`src/rtl/uart_pkg.sv`:
```
// Shared UART definitions: default frame constants and the transmitter
// state encoding. The receiver and the baud generator use the same constants.
package uart_pkg;

  // Default frame geometry
  localparam int UART_NB_DATA = 8;
  localparam int UART_N_OS    = 16;
  localparam int UART_SB_TICK = 16;

  // Transmitter state encoding (3-bit, legacy-compatible constants)
  typedef logic [2:0] uart_state_t;

  localparam uart_state_t ST_IDLE   = 3'd0;
  localparam uart_state_t ST_START  = 3'd1;
  localparam uart_state_t ST_DATA   = 3'd2;
  localparam uart_state_t ST_PARITY = 3'd3;
  localparam uart_state_t ST_STOP   = 3'd4;

  // Larger of two integers, for sizing counters shared by several bit types
  function automatic int max2(input int a, input int b);
    return (a > b) ? a : b;
  endfunction

  // Counter width able to hold 0..n-1; never narrower than one bit
  function automatic int cnt_w(input int n);
    return (n > 1) ? $clog2(n) : 1;
  endfunction

endpackage

```
`src/rtl/alu_uart_tx.sv`:
```
// UART transmitter for ALU results. Sends one NB_DATA-bit word per request,
// LSB first, framed by a start bit and SB_TICK ticks of stop level. Bit timing
// comes from an external 16x oversampling tick.
// Optional build macro UART_TX_PARITY_EN inserts an even-parity bit between
// the MSB and the stop bit.
module alu_uart_tx
  import uart_pkg::*;
#(
  parameter int NB_DATA = UART_NB_DATA,
  parameter int SB_TICK = UART_SB_TICK,
  parameter int N_OS    = UART_N_OS
) (
  input  logic               clk,
  input  logic               i_rst_n,
  input  logic               i_tick,
  input  logic               i_tx_start,
  input  logic [NB_DATA-1:0] i_tx_data,
  output logic               o_tx,
  output logic               o_tx_busy,
  output logic               o_tx_done_tick
);

  localparam int TW = cnt_w(max2(N_OS, SB_TICK));
  localparam int BW = cnt_w(NB_DATA);

  localparam logic [TW-1:0] OS_LAST  = TW'(N_OS - 1);
  localparam logic [TW-1:0] SB_LAST  = TW'(SB_TICK - 1);
  localparam logic [BW-1:0] BIT_LAST = BW'(NB_DATA - 1);

  uart_state_t        state;
  logic [TW-1:0]      tick_cnt;
  logic [BW-1:0]      bit_cnt;
  logic [NB_DATA-1:0] shreg;
  logic [NB_DATA-1:0] shreg_nxt;
  logic               tx_r;
  logic               busy_r;
  logic               done_r;
`ifdef UART_TX_PARITY_EN
  logic               par_r;
`endif

  // Next shift-register contents once the current data bit has been sent
  always_comb begin
    shreg_nxt = shreg >> 1;
  end

`ifdef UART_TX_PARITY_EN
  // Even parity of the word, captured at acceptance because the shift
  // register is consumed while the data bits go out
  always_ff @(posedge clk or negedge i_rst_n) begin
    if (!i_rst_n) begin
      par_r <= 1'b0;
    end else if (state == ST_IDLE && i_tx_start) begin
      par_r <= ^i_tx_data;
    end
  end
`endif

  // Frame sequencer: every output is registered, so the line level for a bit
  // is loaded on the same edge that enters that bit's state
  always_ff @(posedge clk or negedge i_rst_n) begin
    if (!i_rst_n) begin
      state    <= ST_IDLE;
      tick_cnt <= '0;
      bit_cnt  <= '0;
      shreg    <= '0;
      tx_r     <= 1'b1;
      busy_r   <= 1'b0;
      done_r   <= 1'b0;
    end else begin
      done_r <= 1'b0;
      case (state)
        ST_IDLE: begin
          tx_r   <= 1'b1;
          busy_r <= 1'b0;
          if (i_tx_start) begin
            shreg    <= i_tx_data;
            tick_cnt <= '0;
            bit_cnt  <= '0;
            tx_r     <= 1'b0;
            busy_r   <= 1'b1;
            state    <= ST_START;
          end
        end

        ST_START: begin
          if (i_tick) begin
            if (tick_cnt == OS_LAST) begin
              tick_cnt <= '0;
              bit_cnt  <= '0;
              tx_r     <= shreg[0];
              state    <= ST_DATA;
            end else begin
              tick_cnt <= tick_cnt + TW'(1);
            end
          end
        end

        ST_DATA: begin
          if (i_tick) begin
            if (tick_cnt == OS_LAST) begin
              tick_cnt <= '0;
              shreg    <= shreg_nxt;
              if (bit_cnt == BIT_LAST) begin
                bit_cnt <= '0;
`ifdef UART_TX_PARITY_EN
                tx_r    <= par_r;
                state   <= ST_PARITY;
`else
                tx_r    <= 1'b1;
                state   <= ST_STOP;
`endif
              end else begin
                bit_cnt <= bit_cnt + BW'(1);
                tx_r    <= shreg_nxt[0];
              end
            end else begin
              tick_cnt <= tick_cnt + TW'(1);
            end
          end
        end

`ifdef UART_TX_PARITY_EN
        ST_PARITY: begin
          if (i_tick) begin
            if (tick_cnt == OS_LAST) begin
              tick_cnt <= '0;
              tx_r     <= 1'b1;
              state    <= ST_STOP;
            end else begin
              tick_cnt <= tick_cnt + TW'(1);
            end
          end
        end
`endif

        ST_STOP: begin
          // The done pulse occupies one extra STOP cycle so that a start
          // request coinciding with it is still seen as busy and dropped.
          if (done_r) begin
            busy_r <= 1'b0;
            state  <= ST_IDLE;
          end else if (i_tick) begin
            if (tick_cnt == SB_LAST) begin
              tick_cnt <= '0;
              done_r   <= 1'b1;
            end else begin
              tick_cnt <= tick_cnt + TW'(1);
            end
          end
        end

        default: begin
          tick_cnt <= '0;
          bit_cnt  <= '0;
          tx_r     <= 1'b1;
          busy_r   <= 1'b0;
          state    <= ST_IDLE;
        end
      endcase
    end
  end

  assign o_tx           = tx_r;
  assign o_tx_busy      = busy_r;
  assign o_tx_done_tick = done_r;

endmodule
```
`config.mk`:
```
export PLATFORM = ihp-sg13g2
export DESIGN_NAME = alu_uart_tx
export DESIGN_NICKNAME = d
export VERILOG_FILES = /design/src/rtl/uart_pkg.sv /design/src/rtl/alu_uart_tx.sv
export SDC_FILE = /design/constraint.sdc
export NUM_CORES = 1
export LEC_CHECK = 0
export ABC_AREA = 1
export BUFFER_PORTS_ARGS = -buffer_cell sg13g2_buf_2
export CAP_MARGIN = 20
export CORE_MARGIN = 25
export CORE_UTILIZATION = 38
export CTS_BUF_LIST = sg13g2_buf_4 sg13g2_buf_8
export CTS_CLUSTER_DIAMETER = 80
export DETAILED_ROUTE_END_ITERATION = 8
export HOLD_SLACK_MARGIN = 0.08
export SYNTH_ARGS = -nofsm -noshare
export SYNTH_HDL_FRONTEND = slang
export SYNTH_SLANG_ARGS = --single-unit
```
`constraint.sdc`:
```
create_clock -name clk -period 0.86 [get_ports clk]
set_input_delay 0.129 -clock clk [delete_from_list [all_inputs] [get_ports clk]]
set_output_delay 0.129 -clock clk [all_outputs]
set_load 0.005 [all_outputs]
```
`ihp-sg13g2_excerpts/config.mk`:
```
# Excerpt of ihp-sg13g2/config.mk
# A value set with ?= is a default, which the design's own settings replace.
export DONT_USE_CELLS += \
sg13g2_lgcp_1 \
sg13g2_sighold \
sg13g2_slgcp_1 \
sg13g2_dfrbp_2
export IO_PLACER_V ?= Metal2
export IO_PLACER_H ?= Metal3
export MIN_ROUTING_LAYER    ?= Metal2
export MAX_ROUTING_LAYER    ?= Metal5
```
`ihp-sg13g2_excerpts/tech.lef`:
```
# Excerpt of ihp-sg13g2/lef/sg13g2_tech.lef
LAYER Metal1
  TYPE ROUTING ;
  DIRECTION HORIZONTAL ;
  PITCH 0.42 ;
  WIDTH 0.16 ;
END Metal1
LAYER Metal2
  TYPE ROUTING ;
  DIRECTION VERTICAL ;
  PITCH 0.48 ;
  WIDTH 0.20 ;
END Metal2
LAYER Metal3
  TYPE ROUTING ;
  DIRECTION HORIZONTAL ;
  PITCH 0.42 ;
  WIDTH 0.20 ;
END Metal3
LAYER Metal4
  TYPE ROUTING ;
  DIRECTION VERTICAL ;
  PITCH 0.48 ;
  WIDTH 0.20 ;
END Metal4
LAYER Metal5
  TYPE ROUTING ;
  DIRECTION HORIZONTAL ;
  PITCH 0.42 ;
  WIDTH 0.20 ;
END Metal5
# Excerpt of ihp-sg13g2/lef/sg13g2_stdcell.lef
SITE CoreSite
  CLASS CORE ;
  SIZE 0.48 BY 3.78 ;
END CoreSite
```
`ihp-sg13g2_excerpts/setRC.tcl`:
```
# Excerpt of ihp-sg13g2/setRC.tcl
# kohm/um and pF/um, for estimates until the routed wires are extracted.
set_layer_rc -layer Metal2 -resistance 2.53519E-03 -capacitance 1.69121E-04
set_layer_rc -layer Metal3 -resistance 1.54329E-03 -capacitance 1.82832E-04
set_layer_rc -layer Metal4 -resistance 6.31424E-04 -capacitance 1.66454E-04
set_layer_rc -layer Metal5 -resistance 6.84051E-04 -capacitance 8.57431E-05
set_wire_rc -signal -resistance 2.07259E-03 -capacitance 1.73072E-04
set_wire_rc -clock -resistance 2.48603E-03 -capacitance 1.44812E-04
```
`ihp-sg13g2_excerpts/cells.lib`:
```
/* An excerpt, not the whole library; the values are those that the flow read. Cells: for some kinds
   of gate, the type with the most total area after synthesis (run 1). It also covers part of the
   worst setup path after layout (run 1). Delay tables are given for some arcs of that path. The
   other tables are samples, cut to their first index points. Other cells, attributes and tables are
   omitted. */
/* ihp-sg13g2/lib/sg13g2_stdcell_typ_1p20V_25C.lib */
library (sg13g2_stdcell_typ_1p20V_25C) {
  delay_model : table_lookup;
  capacitive_load_unit (1,pf);
  leakage_power_unit : "1pW";
  time_unit : "1ns";
  voltage_unit : "1V";
  input_threshold_pct_fall : 50;
  input_threshold_pct_rise : 50;
  nom_temperature : 25;
  nom_voltage : 1.2;
  output_threshold_pct_fall : 50;
  output_threshold_pct_rise : 50;
  slew_lower_threshold_pct_fall : 20;
  slew_lower_threshold_pct_rise : 20;
  slew_upper_threshold_pct_fall : 80;
  slew_upper_threshold_pct_rise : 80;
  operating_conditions (sg13g2_stdcell_typ_1p20V_25C) {
    process : 1;
    temperature : 25;
    voltage : 1.2;
  }
  power_lut_template (POWER_7x7ds1) {
    variable_1 : input_transition_time;
    variable_2 : total_output_net_capacitance;
  }
  lu_table_template (TIMING_DELAY_7x7ds1) {
    variable_1 : input_net_transition;
    variable_2 : total_output_net_capacitance;
  }
  power_lut_template (passive_POWER_7x1ds1) {
    variable_1 : input_transition_time;
  }
  cell (sg13g2_dfrbpq_1) {
    area : 48.9888;
    cell_leakage_power : 510.516;
    pin (Q) {
      direction : "output";
      function : "IQ";
    }
    pin (CLK) {
      direction : "input";
      capacitance : 0.00276968;
      internal_power () {
        rise_power (passive_POWER_7x1ds1) {
          index_1 ("0.0186, 0.0966");
          values ( \
            "0.0110468, 0.0106605" \
          );
        }
      }
    }
    pin (D) {
      direction : "input";
      capacitance : 0.00141962;
    }
    pin (RESET_B) {
      direction : "input";
      capacitance : 0.00508666;
    }
    ff (IQ,IQN) {
      clear : "RESET_B'";
      clocked_on : "CLK";
      next_state : "D";
    }
  }
  cell (sg13g2_inv_1) {
    area : 5.4432;
    cell_leakage_power : 63.0032;
    pin (Y) {
      direction : "output";
      function : "!(A)";
    }
    pin (A) {
      direction : "input";
      capacitance : 0.00286745;
    }
  }
  cell (sg13g2_nand2_1) {
    area : 7.2576;
    cell_leakage_power : 81.2456;
    pin (Y) {
      direction : "output";
      function : "!(A*B)";
      internal_power () {
        related_pin : "B";
        rise_power (POWER_7x7ds1) {
          index_1 ("0.0186, 0.0966");
          index_2 ("0.001, 0.0234");
          values ( \
            "0.00191815, 0.00206323", \
            "0.00176814, 0.00192937" \
          );
        }
      }
    }
    pin (A) {
      direction : "input";
      capacitance : 0.00288593;
    }
    pin (B) {
      direction : "input";
      capacitance : 0.00297812;
    }
  }
  cell (sg13g2_nand3_1) {
    area : 9.072;
    pin (Y) {
      direction : "output";
      function : "!(A*B*C)";
      timing () {
        related_pin : "A";
        timing_sense : negative_unate;
        timing_type : combinational;
        cell_rise (TIMING_DELAY_7x7ds1) {
          index_1 ("0.0186, 0.0966, 0.174, 0.3294, 0.6408, 1.263, 2.5074");
          index_2 ("0.001, 0.0234, 0.039, 0.0648, 0.108, 0.18, 0.3");
          values ( \
            "0.0256186, 0.0893872, 0.132626, 0.204086, 0.323584, 0.523091, 0.854981", \
            "0.0492942, 0.132368, 0.176997, 0.248766, 0.368561, 0.568178, 0.900278", \
            "0.0610425, 0.166523, 0.216295, 0.290763, 0.410918, 0.610094, 0.942383", \
            "0.0764684, 0.219743, 0.282208, 0.3685, 0.496372, 0.6983, 1.03041", \
            "0.093772, 0.296743, 0.380926, 0.493789, 0.64748, 0.868578, 1.20932", \
            "0.109851, 0.394886, 0.516224, 0.669968, 0.874703, 1.14801, 1.53438", \
            "0.116703, 0.512206, 0.685813, 0.909425, 1.19502, 1.56868, 2.06045" \
          );
        }
      }
    }
    pin (A) {
      direction : "input";
      capacitance : 0.00287977;
    }
    pin (B) {
      direction : "input";
      capacitance : 0.00300949;
    }
    pin (C) {
      direction : "input";
      capacitance : 0.00297917;
    }
  }
  cell (sg13g2_nor2_2) {
    area : 10.8864;
    pin (Y) {
      direction : "output";
      function : "!(A+B)";
      timing () {
        related_pin : "B";
        timing_sense : negative_unate;
        timing_type : combinational;
        cell_rise (TIMING_DELAY_7x7ds1) {
          index_1 ("0.0186, 0.0966, 0.174, 0.3294, 0.6408, 1.263, 2.5074");
          index_2 ("0.001, 0.0234, 0.039, 0.0648, 0.108, 0.18, 0.3");
          values ( \
            "0.0310609, 0.0993172, 0.144975, 0.219761, 0.344584, 0.552478, 0.899323", \
            "0.0515849, 0.133242, 0.179925, 0.255235, 0.380412, 0.588677, 0.935714", \
            "0.062146, 0.161613, 0.212425, 0.289809, 0.415365, 0.623506, 0.970105", \
            "0.0767924, 0.204997, 0.266687, 0.354271, 0.486423, 0.696637, 1.04305", \
            "0.0960221, 0.26652, 0.346924, 0.456857, 0.612191, 0.839146, 1.19266", \
            "0.121341, 0.34647, 0.454533, 0.599503, 0.797765, 1.07213, 1.46405", \
            "0.153764, 0.45101, 0.594452, 0.790402, 1.05603, 1.41106, 1.90204" \
          );
        }
      }
    }
    pin (A) {
      direction : "input";
      capacitance : 0.00580332;
    }
    pin (B) {
      direction : "input";
      capacitance : 0.00560432;
    }
  }
  cell (sg13g2_o21ai_1) {
    area : 9.072;
    cell_leakage_power : 126.64;
    pin (Y) {
      direction : "output";
      function : "!((A1+A2)*B1)";
    }
    pin (A1) {
      direction : "input";
      capacitance : 0.00337155;
    }
    pin (A2) {
      direction : "input";
      capacitance : 0.0033406;
    }
    pin (B1) {
      direction : "input";
      capacitance : 0.00320963;
    }
  }
}
```
Use of the excerpt's cells after synthesis (run 1).
Instances and area: dfrbpq_1 (count 21, total area 1028.8 µm²); nand2_1 (count 45, total area 326.6 µm²); o21ai_1 (count 17, total area 154.2 µm²); inv_1 (count 19, total area 103.4 µm²); nand3_1 (count 7, total area 63.5 µm²); nor2_2 (count 1, total area 10.9 µm²); other types (15) (count 41, total area 428.2 µm²); all cells (count 151, total area 2115.6 µm²).

Worst setup path after layout (run 1), arc by arc. With extracted wires. A load is pins plus wire; the timer also models wire resistance, so a delay can differ from the table's value at that load.

Path type: reg2reg. Clock arrival at the launching flip-flop: 0.1870 ns.

Arcs: dfrbpq_2 (pins CLK to Q, edges rise to fall, wire delay to the input 0.0000 ns, slew at the input 0.0428 ns, load capacitance 0.0172 pF, arc delay 0.2005 ns); nor2_2 (pins B to Y, edges fall to rise, wire delay to the input 0.0001 ns, slew at the input 0.0392 ns, load capacitance 0.0257 pF, arc delay 0.1148 ns); nand2_2 (pins B to Y, edges rise to fall, wire delay to the input 0.0004 ns, slew at the input 0.1209 ns, load capacitance 0.0171 pF, arc delay 0.1032 ns); buf_1 (pins A to X, edges fall to fall, wire delay to the input 0.0001 ns, slew at the input 0.0700 ns, load capacitance 0.0109 pF, arc delay 0.0990 ns); nand2_2 (pins A to Y, edges fall to rise, wire delay to the input 0.0002 ns, slew at the input 0.0434 ns, load capacitance 0.0087 pF, arc delay 0.0388 ns); nand2_2 (pins A to Y, edges rise to fall, wire delay to the input 0.0001 ns, slew at the input 0.0394 ns, load capacitance 0.0245 pF, arc delay 0.0878 ns); nand3_1 (pins A to Y, edges fall to rise, wire delay to the input 0.0001 ns, slew at the input 0.0845 ns, load capacitance 0.0156 pF, arc delay 0.0976 ns); nand2_1 (pins B to Y, edges rise to fall, wire delay to the input 0.0002 ns, slew at the input 0.0840 ns, load capacitance 0.0058 pF, arc delay 0.0779 ns); nand2_1 (pins B to Y, edges fall to rise, wire delay to the input 0.0000 ns, slew at the input 0.0507 ns, load capacitance 0.0049 pF, arc delay 0.0495 ns).

Arrival time: 1.0574 ns. Required time: 0.9319 ns. Slack: -0.1255 ns.

==> results of run 1 <==
==> logic make-up (layout without fill, tap and decap cells) <==
logic type | after synthesis | count (layout) | synth area share, %
AO/OA/AOI/OAI | 20 | 20 | 8.83
XOR/XNOR | 3 | 3 | 2.06
buffers and inverters | 24 | 101 | 7.89
AND/OR/NAND/NOR | 83 | 83 | 32.6
flip-flops | 21 | 21 | 48.6
==> final timing paths <==
| check | startpoint | to | cells past startpoint | slack [ns] |
|---|---|---|---|---|
| max | state[2] | bit_cnt[2] | 8 | -0.13 |
| min reg2reg | o_tx_busy | o_tx_busy | 2 | 0.29 |
| min in group asynchronous | i_rst_n | bit_cnt[2] | 1 | 0.13 |
| max in group asynchronous | i_rst_n | shreg[3] | 2 | 0.40 |
| min | i_tx_data[7] | shreg[7] | 3 | 0.1 |
| max reg2reg | state[2] | bit_cnt[2] | 8 | -0.13 |
==> report_power, final <==
part           internal, mW  switching (mW)
sequential             1.79          0.0909
combinational         0.752           0.892
clock                 0.225           0.226
total                  2.77            1.21
==> placed cells by master (no fill, tap or decap), types with 2 or more instances in the layout <==
master           Yosys  layout
sg13g2_buf_1         0      46
sg13g2_nand2_1      45      33
sg13g2_inv_1        19      20
sg13g2_nand2_2       7      19
sg13g2_buf_2         0      18
sg13g2_o21ai_1      17      17
sg13g2_dfrbpq_1     21      15
sg13g2_nand3_1       7       7
sg13g2_nand4_1       7       7
sg13g2_buf_4         1       7
sg13g2_nor2_1        9       6
sg13g2_dfrbpq_2      0       6
sg13g2_buf_8         1       5
sg13g2_nor3_2        1       4
sg13g2_nor2_2        1       4
sg13g2_inv_2         2       4
sg13g2_xnor2_1       2       2
sg13g2_a21oi_1       2       2
==> synthesized netlist by cell type <==
library cell	n
sg13g2_nand2_1	45
sg13g2_dfrbpq_1	21
sg13g2_inv_1	19
sg13g2_o21ai_1	17
sg13g2_nor2_1	9
sg13g2_nand2_2	7
sg13g2_nand3_1	7
sg13g2_nand4_1	7
sg13g2_nor3_1	4
sg13g2_a21oi_1	2
sg13g2_inv_2	2
sg13g2_xnor2_1	2
sg13g2_a21oi_2	1
sg13g2_buf_4	1
sg13g2_buf_8	1
sg13g2_inv_4	1
sg13g2_nand2b_1	1
sg13g2_nor2_2	1
sg13g2_nor2b_1	1
sg13g2_nor3_2	1
sg13g2_xor2_1	1
==> critical path, stage by stage, from the launching register on <==
cell	delay, ns
sg13g2_dfrbpq_2	0.20
sg13g2_nor2_2	0.11
sg13g2_nand2_2	0.10
sg13g2_buf_1	0.10
sg13g2_nand2_2	0.04
sg13g2_nand2_2	0.09
sg13g2_nand3_1	0.10
sg13g2_nand2_1	0.08
sg13g2_nand2_1	0.05
==> layer usage <==
metal | GRT usage [%] | up-vias | routed length [microns]
Metal1 | - | 653 | -
Metal5 | 0 | - | 0
Metal4 | 0 | 0 | 134
Metal2 | 11.2 | 564 | 2590
Metal3 | 5.58 | 30 | 1700
==> repair_timing <==
item,in CTS,in global routing
pin swaps,13,10
gates resized for setup,15,13
setup buffers,15,4
cloned,0,0
setup endpoints to repair,19,21
==> metrics by stage <==
step	utilization [%]	total power [mW]	worst slack [ns]	hold slack [ns]
floorplan	-	2.67	0.000791	0.226
global placement	47.5	3.05	-0.0722	0.278
detailed placement	47.5	3.12	-0.149	0.288
CTS	53.3	3.88	-0.0830	0.0943
global route	54.6	4.21	-0.181	0.100
finish	54.6	3.98	-0.126	0.0981
==> sequential cells by signal, indices dropped and copies added, names as in the netlist <==
signal	cells
bit_cnt	3
o_tx	1
o_tx_busy	1
o_tx_done_tick	1
shreg	8
state	3
tick_cnt	4
==> layout make-up <==
cell class | instances | area [sq um]
Clock buffer | 5 | 72.6
Clock inverter | 3 | 16.3
Fill cell | 319 | 2410
Inverter | 22 | 132
Multi-Input combinational cell | 106 | 996
Sequential cell | 21 | 1040
Timing Repair Buffer | 71 | 644
==> impl_summary.md, run 1 <==
Outcome
The run finished, with violations left. The checks that failed: setup timing.

Global route
The number of global-route vias before repair is 1220. The number of antenna violations at the first check in global routing is 0. The overall global routing resource usage is 4.02%. The first global-routing pass estimated 7.03 mm of wire. Entering global routing, the biggest net connects 9 pins. For this run the aggregate overflow at the end of global routing stands at 0.

Floorplan
The die outline width is 125 microns. The floorplan step defined a core boundary enclosing 5310 sq um. The floorplan die area is 15500 sq um.

The number of top-level design ports is 15. For this floorplan the total number of well-tap instances is 0. The initial standard-cell utilization of the core is 39.8%. Measured along the y axis, the die boundary spans 125 microns. The initialized floorplan defines 19 standard-cell rows.

Setup path
The data arrival time of the critical path is 1.06 ns. The critical path endpoint category is a flop. The critical path in this run is classified as flop to flop. The worst setup path is launched from a flop. The worst-path maximum fanout is 5. The endpoint required time on the critical path is 0.93 ns.

Logic synthesis
For this run, the number of Yosys warnings is 1. The area fraction of the dominant cell type after synthesis is 48.6%. The cell area that synthesis handed to floorplanning was 2120 sq um.

The part of the Yosys area used for sequential elements is 48.6%. Ranked by total cell area, the synthesized netlist is headed by sg13g2_dfrbpq_1 (49%), sg13g2_nand2_1 (15%), sg13g2_o21ai_1 (7.3%), sg13g2_inv_1 (4.9%), sg13g2_nand2_2 (3.6%). The number of cells produced by synthesis is 151. The synthesized netlist contains 21 unique library cells. Counting every net in the synthesized netlist gives 163. Averaged over all synthesized cells, the footprint is 14.0 sq um. The cell type with the largest total area after synthesis is sg13g2_dfrbpq_1. The count of state elements after synthesis is 21.

Cells and area
Of the cells placed in the final design, the portion with a size suffix greater than 1 is 30.3%. The finished cells cover 2900 sq um. The post-synthesis to final-layout area growth is 37.1%. For this run, the number of standard cells in the final layout without fillers is 228. 0 antenna diodes ended up in the layout. The final net count is 239.

Place
Routability-driven placement finished with a final weighted congestion of 0.493. The post-detailed-placement cell area is 2520 sq um. Buffers placed on the I/O ports in this run total 14. The half-perimeter wire length after placement is 3.31 mm. The instance count after placement with tap cells included is 201.

STA
At the pin with the least slew margin, the transition time is 0.261 ns. Across all setup checks in the final design, the least slack found is -0.126 ns. The total count of hold-check failures in the final report is 0. The worst path uses 115% of the clock period. The setup total negative slack is -1.76 ns. The max-slew headroom at the worst pin is 89.6%. Counting I/O delays and the setup requirement, the final critical path takes 0.986 ns.

The final setup skew is 0.00505 ns. The number of pins exceeding their max-slew limit in the final report is 0. Setup repair after global routing could not meet its margin everywhere. The timing-limited maximum frequency is 1010 MHz. The number of max-fanout violations in the final report is 0.

Setup violations remaining at the end of the flow were counted as 19.

Detailed routing
The detail route stage leaves a number of antenna-violating nets equal to 0. Dividing the detail-routed wire length by the instance count gives 19.4 microns. The first-pass detailed-route iteration total is 4. The first routing iteration left 65 violations. The detailed-route via count is 1247.

The DRC violation count after routing is 0. Dividing the detail-routed via count by the number of cells gives 5.47. The final wirelength is 4.42 mm.

Clock tree
The total clock buffers created by CTS is 5. The number of buffers between clock root and the deepest sink is 2. The depth of the CTS H-tree is 2. The CTS clock-pin slew for the worst setup and hold paths is 0.05 ns. TritonCTS built the clock tree. The master cell of the clock root buffer is sg13g2_buf_4. Clock tree synthesis found a total of 21 sinks. At the later pin of the worst-skew pair, clock insertion delay measures 0.19 ns. In this run, post-CTS hold repair placed 0 buffers.

Power
The maximum VDD drop is 0.00833 V. The standby leakage power is 165 nW. The total power per unit cell area is 1370 nW/um^2.

Flow run
The tool flagged a number of max-cap violations equal to 0.

Worst hold path
In this run the worst hold path is classified as input pin to flop.
No activity file was read; power rests on OpenSTA's default activity.
==> run 2: changes to the inputs <==
--- a/config.mk
+++ b/config.mk
@@ -14,6 +14,7 @@
 export CTS_CLUSTER_DIAMETER = 80
 export DETAILED_ROUTE_END_ITERATION = 8
 export HOLD_SLACK_MARGIN = 0.08
+export REMOVE_ABC_BUFFERS = 1
 export SYNTH_ARGS = -nofsm -noshare
 export SYNTH_HDL_FRONTEND = slang
 export SYNTH_SLANG_ARGS = --single-unit
==> constraint.sdc (replaced) <==
create_clock -name clk -period 0.86 [get_ports clk]
set_input_delay 0.258 -clock clk [delete_from_list [all_inputs] [get_ports clk]]
set_output_delay 0.258 -clock clk [all_outputs]
set_load 0.005 [all_outputs]
==> run 2 against run 1 <==
Against the previous run: the flow still finishes with violations (setup timing); cell count increased by 2.2%; die area is the same; register-to-register slack improved by 0.02 ns; critical endpoint is now tick_cnt[2].
==> impl_summary.md, run 2 (synthesized netlist as in run 1, its figures left out) <==
Setup path
The largest stage delay on the critical path is 0.21 ns. The signal on the critical path passes through buf_8, nor3_2, buf_1, a21oi_2, nand2_2, nand2_1, nand2_1. The worst setup path is captured at a flop.

Data arrives at the worst endpoint at 1.03 ns. The cell seen most often among critical-path stages is sg13g2_nand2_1. The classification of the worst setup path is flop to flop.

The worst setup path is launched from a flop. At the worst endpoint, the required time is 0.93 ns. In this run the worst path has a maximum fanout of 5.

The cell with the largest stage delay on the worst path is sg13g2_dfrbpq_2.

STA
The timing-limited maximum frequency is 1040 MHz. The number of max-fanout violations in the final report came to 0. The post-layout worst setup margin is -0.101 ns.

The total count of hold-check failures in the final report came to 0. Setup violations remaining at the end of the flow were counted as 18. The final critical path time including I/O delays and setup is 0.961 ns. The number of pins exceeding their max-slew limit in the final report is 0.

The tightest hold path in the finished design has a slack of 0.245 ns. At the pin with the least slew margin, the transition time is 0.139 ns. Setup repair after global routing could not meet its margin everywhere.

The final setup skew is 0.00706 ns. The worst pin sits at a relative slew slack of 94.5%. In the finished design, the share of the clock period the worst path needs comes to 112%.

Global route
The residual overflow from global routing is 0. Global routing consumed, on the Metal4 layer, 0% of the routing resources. Global routing used 9.31% of the available Metal2 tracks.

The first global-routing pass estimated 6.56 mm of wire. The global-route layer with the greatest usage is Metal2. Entering global routing, the biggest net connects 9 pins. For this run, global-route usage on Metal3 was measured as 5.72%. The number of antenna violations at the first check in global routing is 0. The number of global-route vias before repair is 1164.

For this run, the total global-route usage over all layers was measured as 3.66%.

Detailed routing
The DRC violation count after routing is 0. The number of DRC violations after detailed-routing iteration 0 is 49. The first-pass detailed-route iteration total is 4.

The final wirelength is 4.15 mm. The detailed router placed 1209 vias in this run. The number of antenna-violating nets in the routed design is 0. After detailed routing, the number of vias per cell comes to 5.19. The average wire length per cell after detail routing is 17.8 microns.

Clock tree
The master cell of the clock root buffer is sg13g2_buf_4. Clock-pin slew was measured on the worst setup and hold paths at 0.04 ns. The clock insertion delay at the later pin of the skew report is 0.19 ns. The number of buffers between clock root and the deepest sink is 2. The CTS tree is done. The depth of the CTS H-tree is 2.

The total clock buffers created by CTS is 5. The clock sink count is 21.

Power
Across the VDD grid, the largest voltage drop is 0.00680 V. In this run the static leakage power is 163 nW. The total power per unit cell area is 1320 nW/um^2.

Outcome
The final reports fail on setup timing. The run finished, with violations left.

Floorplan
The die covers 15500 sq um. Measured along the x axis, the die boundary spans 125 microns. The total core area is 5310 sq um. The die is 125 microns tall.

The initial standard-cell utilization of the core is 39.8%. The number of well taps is 0. The initialized floorplan defines 19 standard-cell rows. The number of top-level design ports is 15.

Flow run
The tool flagged a number of max-cap violations equal to 0.

Cells and area
In the layout the commonest cells are sg13g2_buf_1 (49), sg13g2_nand2_1 (36), sg13g2_buf_2 (21). The post-synthesis to final-layout area growth is 37.7%. The final net count is 244. The largest registers in the layout are shreg x8, tick_cnt x4. The number of flip-flops under the largest register name is 8. Once layout is complete, the cells apart from fillers number 233. The number of inserted diodes is 0. The share of final-layout standard cells stronger than drive strength 1 is 29.2%. The register with the most flip-flops is shreg. Leaving out fill and tap cells, the most frequent cell in the layout is sg13g2_buf_1.

Place
The instance count after placement with tap cells included is 204. Summed over all nets, the half-perimeter wirelength after detailed placement is 3.05 mm. Input and output buffers added on the ports amount to 14. The congestion estimate from routability-driven global placement came to 0.481.

Worst hold path
The class of the worst hold path is input pin to flop.
## run 2: cell types whose count changed in the layout (fill, tap and decap cells not counted), sizes merged
| cell | delta |
|---|---|
| buf | +5 |
## run 2: area by class of cell
cell class,count,area [sq um]
timing repair buffer,76,670
fill,318,2400
inverter,22,132
clock buffer,5,72.6
clock inverter,3,16.3
multi-input combinational,106,982
sequential,21,1040
## run 2: metal layers
metal | share of wire [%] | routed length, microns
Metal3 | 38 | 1600
Metal5 | 0.84 | 35
Metal2 | 59 | 2440
Metal4 | 1.9 | 79
## run 2: report_power, final
| group | internal [mW] | switching (mW) |
|---|---|---|
| registers | 1.79 | 0.101 |
| clock network | 0.225 | 0.223 |
| logic | 0.696 | 0.815 |
## run 2: final timing paths
| kind | from | endpoint | slack, ns | depth (start not counted) |
|---|---|---|---|---|
| worst max register to register | state[0] | tick_cnt[2] | -0.10 | 7 |
| worst max-delay path | state[0] | tick_cnt[2] | -0.10 | 7 |
| worst min register to register | o_tx_busy | o_tx_busy | 0.29 | 2 |
| worst min-delay path | i_tx_data[7] | shreg[7] | 0.25 | 3 |
| min in group asynchronous | i_rst_n | tick_cnt[3] | 0.31 | 1 |
| max in group asynchronous | i_rst_n | shreg[0] | 0.36 | 2 |
## run 2: stage by stage
step	setup WS (ns)	power [mW]	setup TNS, ns	instance area (sq um)	util (%)
finish	-0.101	3.85	-1.19	2910	54.9
global route	-0.173	4.12	-2.77	2910	54.9
CTS	-0.0921	3.77	-1.04	2860	54.0
detailed placement	-0.144	3.08	-2.23	2550	47.9
global placement	-0.131	3.04	-1.98	2550	47.9
floorplan	-0.0557	2.59	-0.343	2080	-
## run 2: what timing repair did
item	in CTS	in global routing
pin swaps	11	16
cloned	0	0
gates resized for setup	21	14
setup buffers	19	8
hold buffers	0	0
setup endpoints to repair	19	21
## run 2: worst max-delay path, delay by kind of cell (launching register included)
family	cells	cell delay [ns]
AO/OA/AOI/OAI	1	0.10
buffers and inverters	2	0.19
flip-flops	1	0.21
AND/OR/NAND/NOR	4	0.33
==> run 3: changes to the inputs <==
--- a/config.mk
+++ b/config.mk
@@ -11,10 +11,8 @@
 export CORE_MARGIN = 25
 export CORE_UTILIZATION = 38
 export CTS_BUF_LIST = sg13g2_buf_4 sg13g2_buf_8
-export CTS_CLUSTER_DIAMETER = 80
 export DETAILED_ROUTE_END_ITERATION = 8
 export HOLD_SLACK_MARGIN = 0.08
-export REMOVE_ABC_BUFFERS = 1
 export SYNTH_ARGS = -nofsm -noshare
 export SYNTH_HDL_FRONTEND = slang
 export SYNTH_SLANG_ARGS = --single-unit
==> run 3 against run 2 <==
Against the previous run: the run still ends with setup timing unresolved; wire length grew 7.2%; sequential share of layout area grew 0.65 points; power grew 1.2%; die area is the same; combinational power is essentially flat; via count shrank 0.66%; hold slack lost 0.0015 ns; count of clock-buffer cells in the layout is the same; critical path type unchanged; largest power group unchanged; clock skew shrank 0.0027 ns.
==> impl_summary.md, run 3 (synthesized netlist as in run 1, its figures left out) <==
Power
For this design the ratio of total power to cell area is 1360 nW/um^2. After layout, the design draws a total of 3.90 mW. The maximum VDD drop is 0.0156 V.

The standby leakage power is 166 nW.

Setup path
The largest individual stage delay along the critical path comes from the cell sg13g2_dfrbpq_2. The critical path is of the flop to flop type. On the worst path, the slowest cell contributes a delay of 0.21 ns.

The data arrival time of the critical path is 1.02 ns. The number of buffers and inverters on the critical path is 2. The critical path goes through nor2_2, nand2_2, buf_8, buf_1, nor3_1, nand4_1, nand2_1.

The startpoint type of the worst setup path is a flop. The cell family contributing the most delay on the critical path is simple AND/OR/NAND/NOR gates. The worst-path maximum fanout is 7. Data on the critical path is required at its endpoint by 0.93 ns. STA classifies the critical path endpoint as a flop.

Detailed routing
For this run, the detailed router's first-pass iteration total came to 4. After the first detailed-routing iteration, the DRC count stood at 86. Using the TritonRoute via totals, the vias-per-cell ratio works out to 5.34.

After detailed routing, the number of remaining DRC violations is 0. The final wirelength is 4.45 mm. The average wire length per cell after detail routing is 19.8 microns. The routed layout has 1201 vias. The number of antenna-violating nets in the routed design is 0.

Worst hold path
The class of the worst hold path is input pin to flop.

STA
Final hold analysis gives a worst-case slack of 0.244 ns. Setup repair after global routing could not meet its margin everywhere. The smallest clock period supported by the final layout is computed as 0.949 ns. The post-layout worst setup margin is -0.0894 ns. For the pin with the worst max-slew slack, the measured transition is 0.191 ns. The total count of hold-check failures in the final report is 0. The number of pins exceeding their max-slew limit in the final report came to 0. The timing-limited maximum frequency is 1050 MHz. The final count of negative-setup-slack endpoints is 18. Of the available clock period, the critical path in the final layout requires 110%. The number of max-fanout violations in the final report is 0. Measured against its own limit, the worst slew margin works out to 92.4%. The final setup skew is 0.00432 ns.

Cells and area
Fill cells in the final layout number 322. The largest registers in the layout are shreg x8, tick_cnt x4. The total area of multi-input combinational cells is 978 sq um. 0 antenna diodes ended up in the layout. With fillers left out, the area of the finished cells amounts to 2860 sq um. Of the cells placed in the final design, the portion with a size suffix greater than 1 is 29.3%. The sequential cells in the finished layout cover a total of 1040 sq um.

Compared with the post-synthesis result, the final layout area differs by 35.4%. Leaving out fill and tap cells, the most frequent cells in the layout are sg13g2_buf_1 (41), sg13g2_nand2_1 (38), sg13g2_inv_1 (22), sg13g2_buf_2 (22), sg13g2_o21ai_1 (17). shreg holds more flip-flops than any other register. The count of cells in the finished layout, fillers not included, comes to 225. The final net count is 236. The number of flip-flops under the largest register name is 8. The leading cell type in the layout, fill and taps excluded is sg13g2_buf_1.

Place
The routability congestion estimate from global placement is 0.495. Detailed placement ended at an HPWL of 3.21 mm. The post-detailed-placement cell area is 2530 sq um. Timing analysis after detailed placement gives a worst setup slack of -0.113 ns. The quantity of I/O buffers inserted on ports is 14. The number of placed instances, taps included, is 201.

Outcome
The final reports fail on setup timing. The flow ran to the end, but the final reports show violations.

Global route
Entering global routing, the biggest net connects 9 pins. The first-pass GRT wire length is 6.72 mm. The number of antenna violations at the first check in global routing is 0.

The number of global-route vias before repair is 1185. For this run, the total global-route usage over all layers was measured as 3.80%. The residual overflow from global routing is 0.

Clock tree
No sink is reached through more buffers than the 2 on the longest clock path. The depth of the CTS H-tree is 2. Clock-pin slew was measured on the worst setup and hold paths at 0.05 ns.

The clock insertion delay at the later pin of the skew report is 0.19 ns. TritonCTS built the clock tree. The master cell of the clock root buffer is sg13g2_buf_4. The total clock buffers created by CTS is 5.

The clock sink count is 21.

Floorplan
The floorplan step defined a die boundary enclosing 15500 sq um. The number of well taps is 0. During I/O placement, the number of pins put on the boundary was 15.

The core region is 5310 sq um. In this run the core area contains 19 standard-cell rows. Measured along the y axis, the die boundary spans 125 microns. Measured along the x axis, the die boundary spans 125 microns.

For this configuration, the core starts out at a cell density of 39.8%.

Flow run
Across the run, the number of max-cap violations was 0.
## run 3: layer usage
layer / GRT usage, % / routed length, microns / vias to the layer above
Metal1: - / - / 652
Metal2: 9.96 / 2570 / 522
Metal3: 5.72 / 1740 / 27
Metal4: 0 / 140 / 0
Metal5: 0 / 0 / -
## run 3: power by group
| part | total (mW) | internal (mW) | switching (mW) |
|---|---|---|---|
| combinational | 1.54 | 0.720 | 0.816 |
| sequential | 1.91 | 1.79 | 0.113 |
| clock | 0.457 | 0.225 | 0.232 |
## run 3: repair_timing
action / CTS / global route
pin swaps: 9 / 18
hold buffers: 0 / 0
endpoints found under the setup margin: 20 / 21
setup buffers: 13 / 9
resized for setup: 11 / 16
## run 3: area by class of cell
class,instances,share of cell area [%]
sequential,21,36.4
multi-input combinational,106,34.1
timing repair buffer,68,21.9
inverter,22,4.50
clock buffer,5,2.53
clock inverter,3,0.570
## run 3: worst register-to-register path, stage delays in order, from the launching register on
cell	delay [ns]
sg13g2_dfrbpq_2	0.21
sg13g2_nor2_2	0.11
sg13g2_nand2_2	0.09
sg13g2_buf_8	0.10
sg13g2_buf_1	0.07
sg13g2_nor3_1	0.08
sg13g2_nand4_1	0.10
sg13g2_nand2_1	0.06
## run 3: path summary, 6_finish.rpt
kind                              end  slack, ns  depth (start not counted)    startpoint
max                        bit_cnt[1]      -0.09                          7      state[2]
min                          shreg[7]       0.24                          3  i_tx_data[7]
max reg2reg                bit_cnt[1]      -0.09                          7      state[2]
min reg2reg                 o_tx_busy       0.29                          2     o_tx_busy
max in group asynchronous    shreg[0]       0.35                          2       i_rst_n
min in group asynchronous  bit_cnt[2]       0.25                          1       i_rst_n
## run 3: stage by stage
stage,util (%),setup TNS (ns)
floorplan,-,0
global placement,47.6,-0.997
detailed placement,47.6,-1.62
CTS,51.8,-0.670
global route,54.0,-2.48
finish,54.0,-1.13
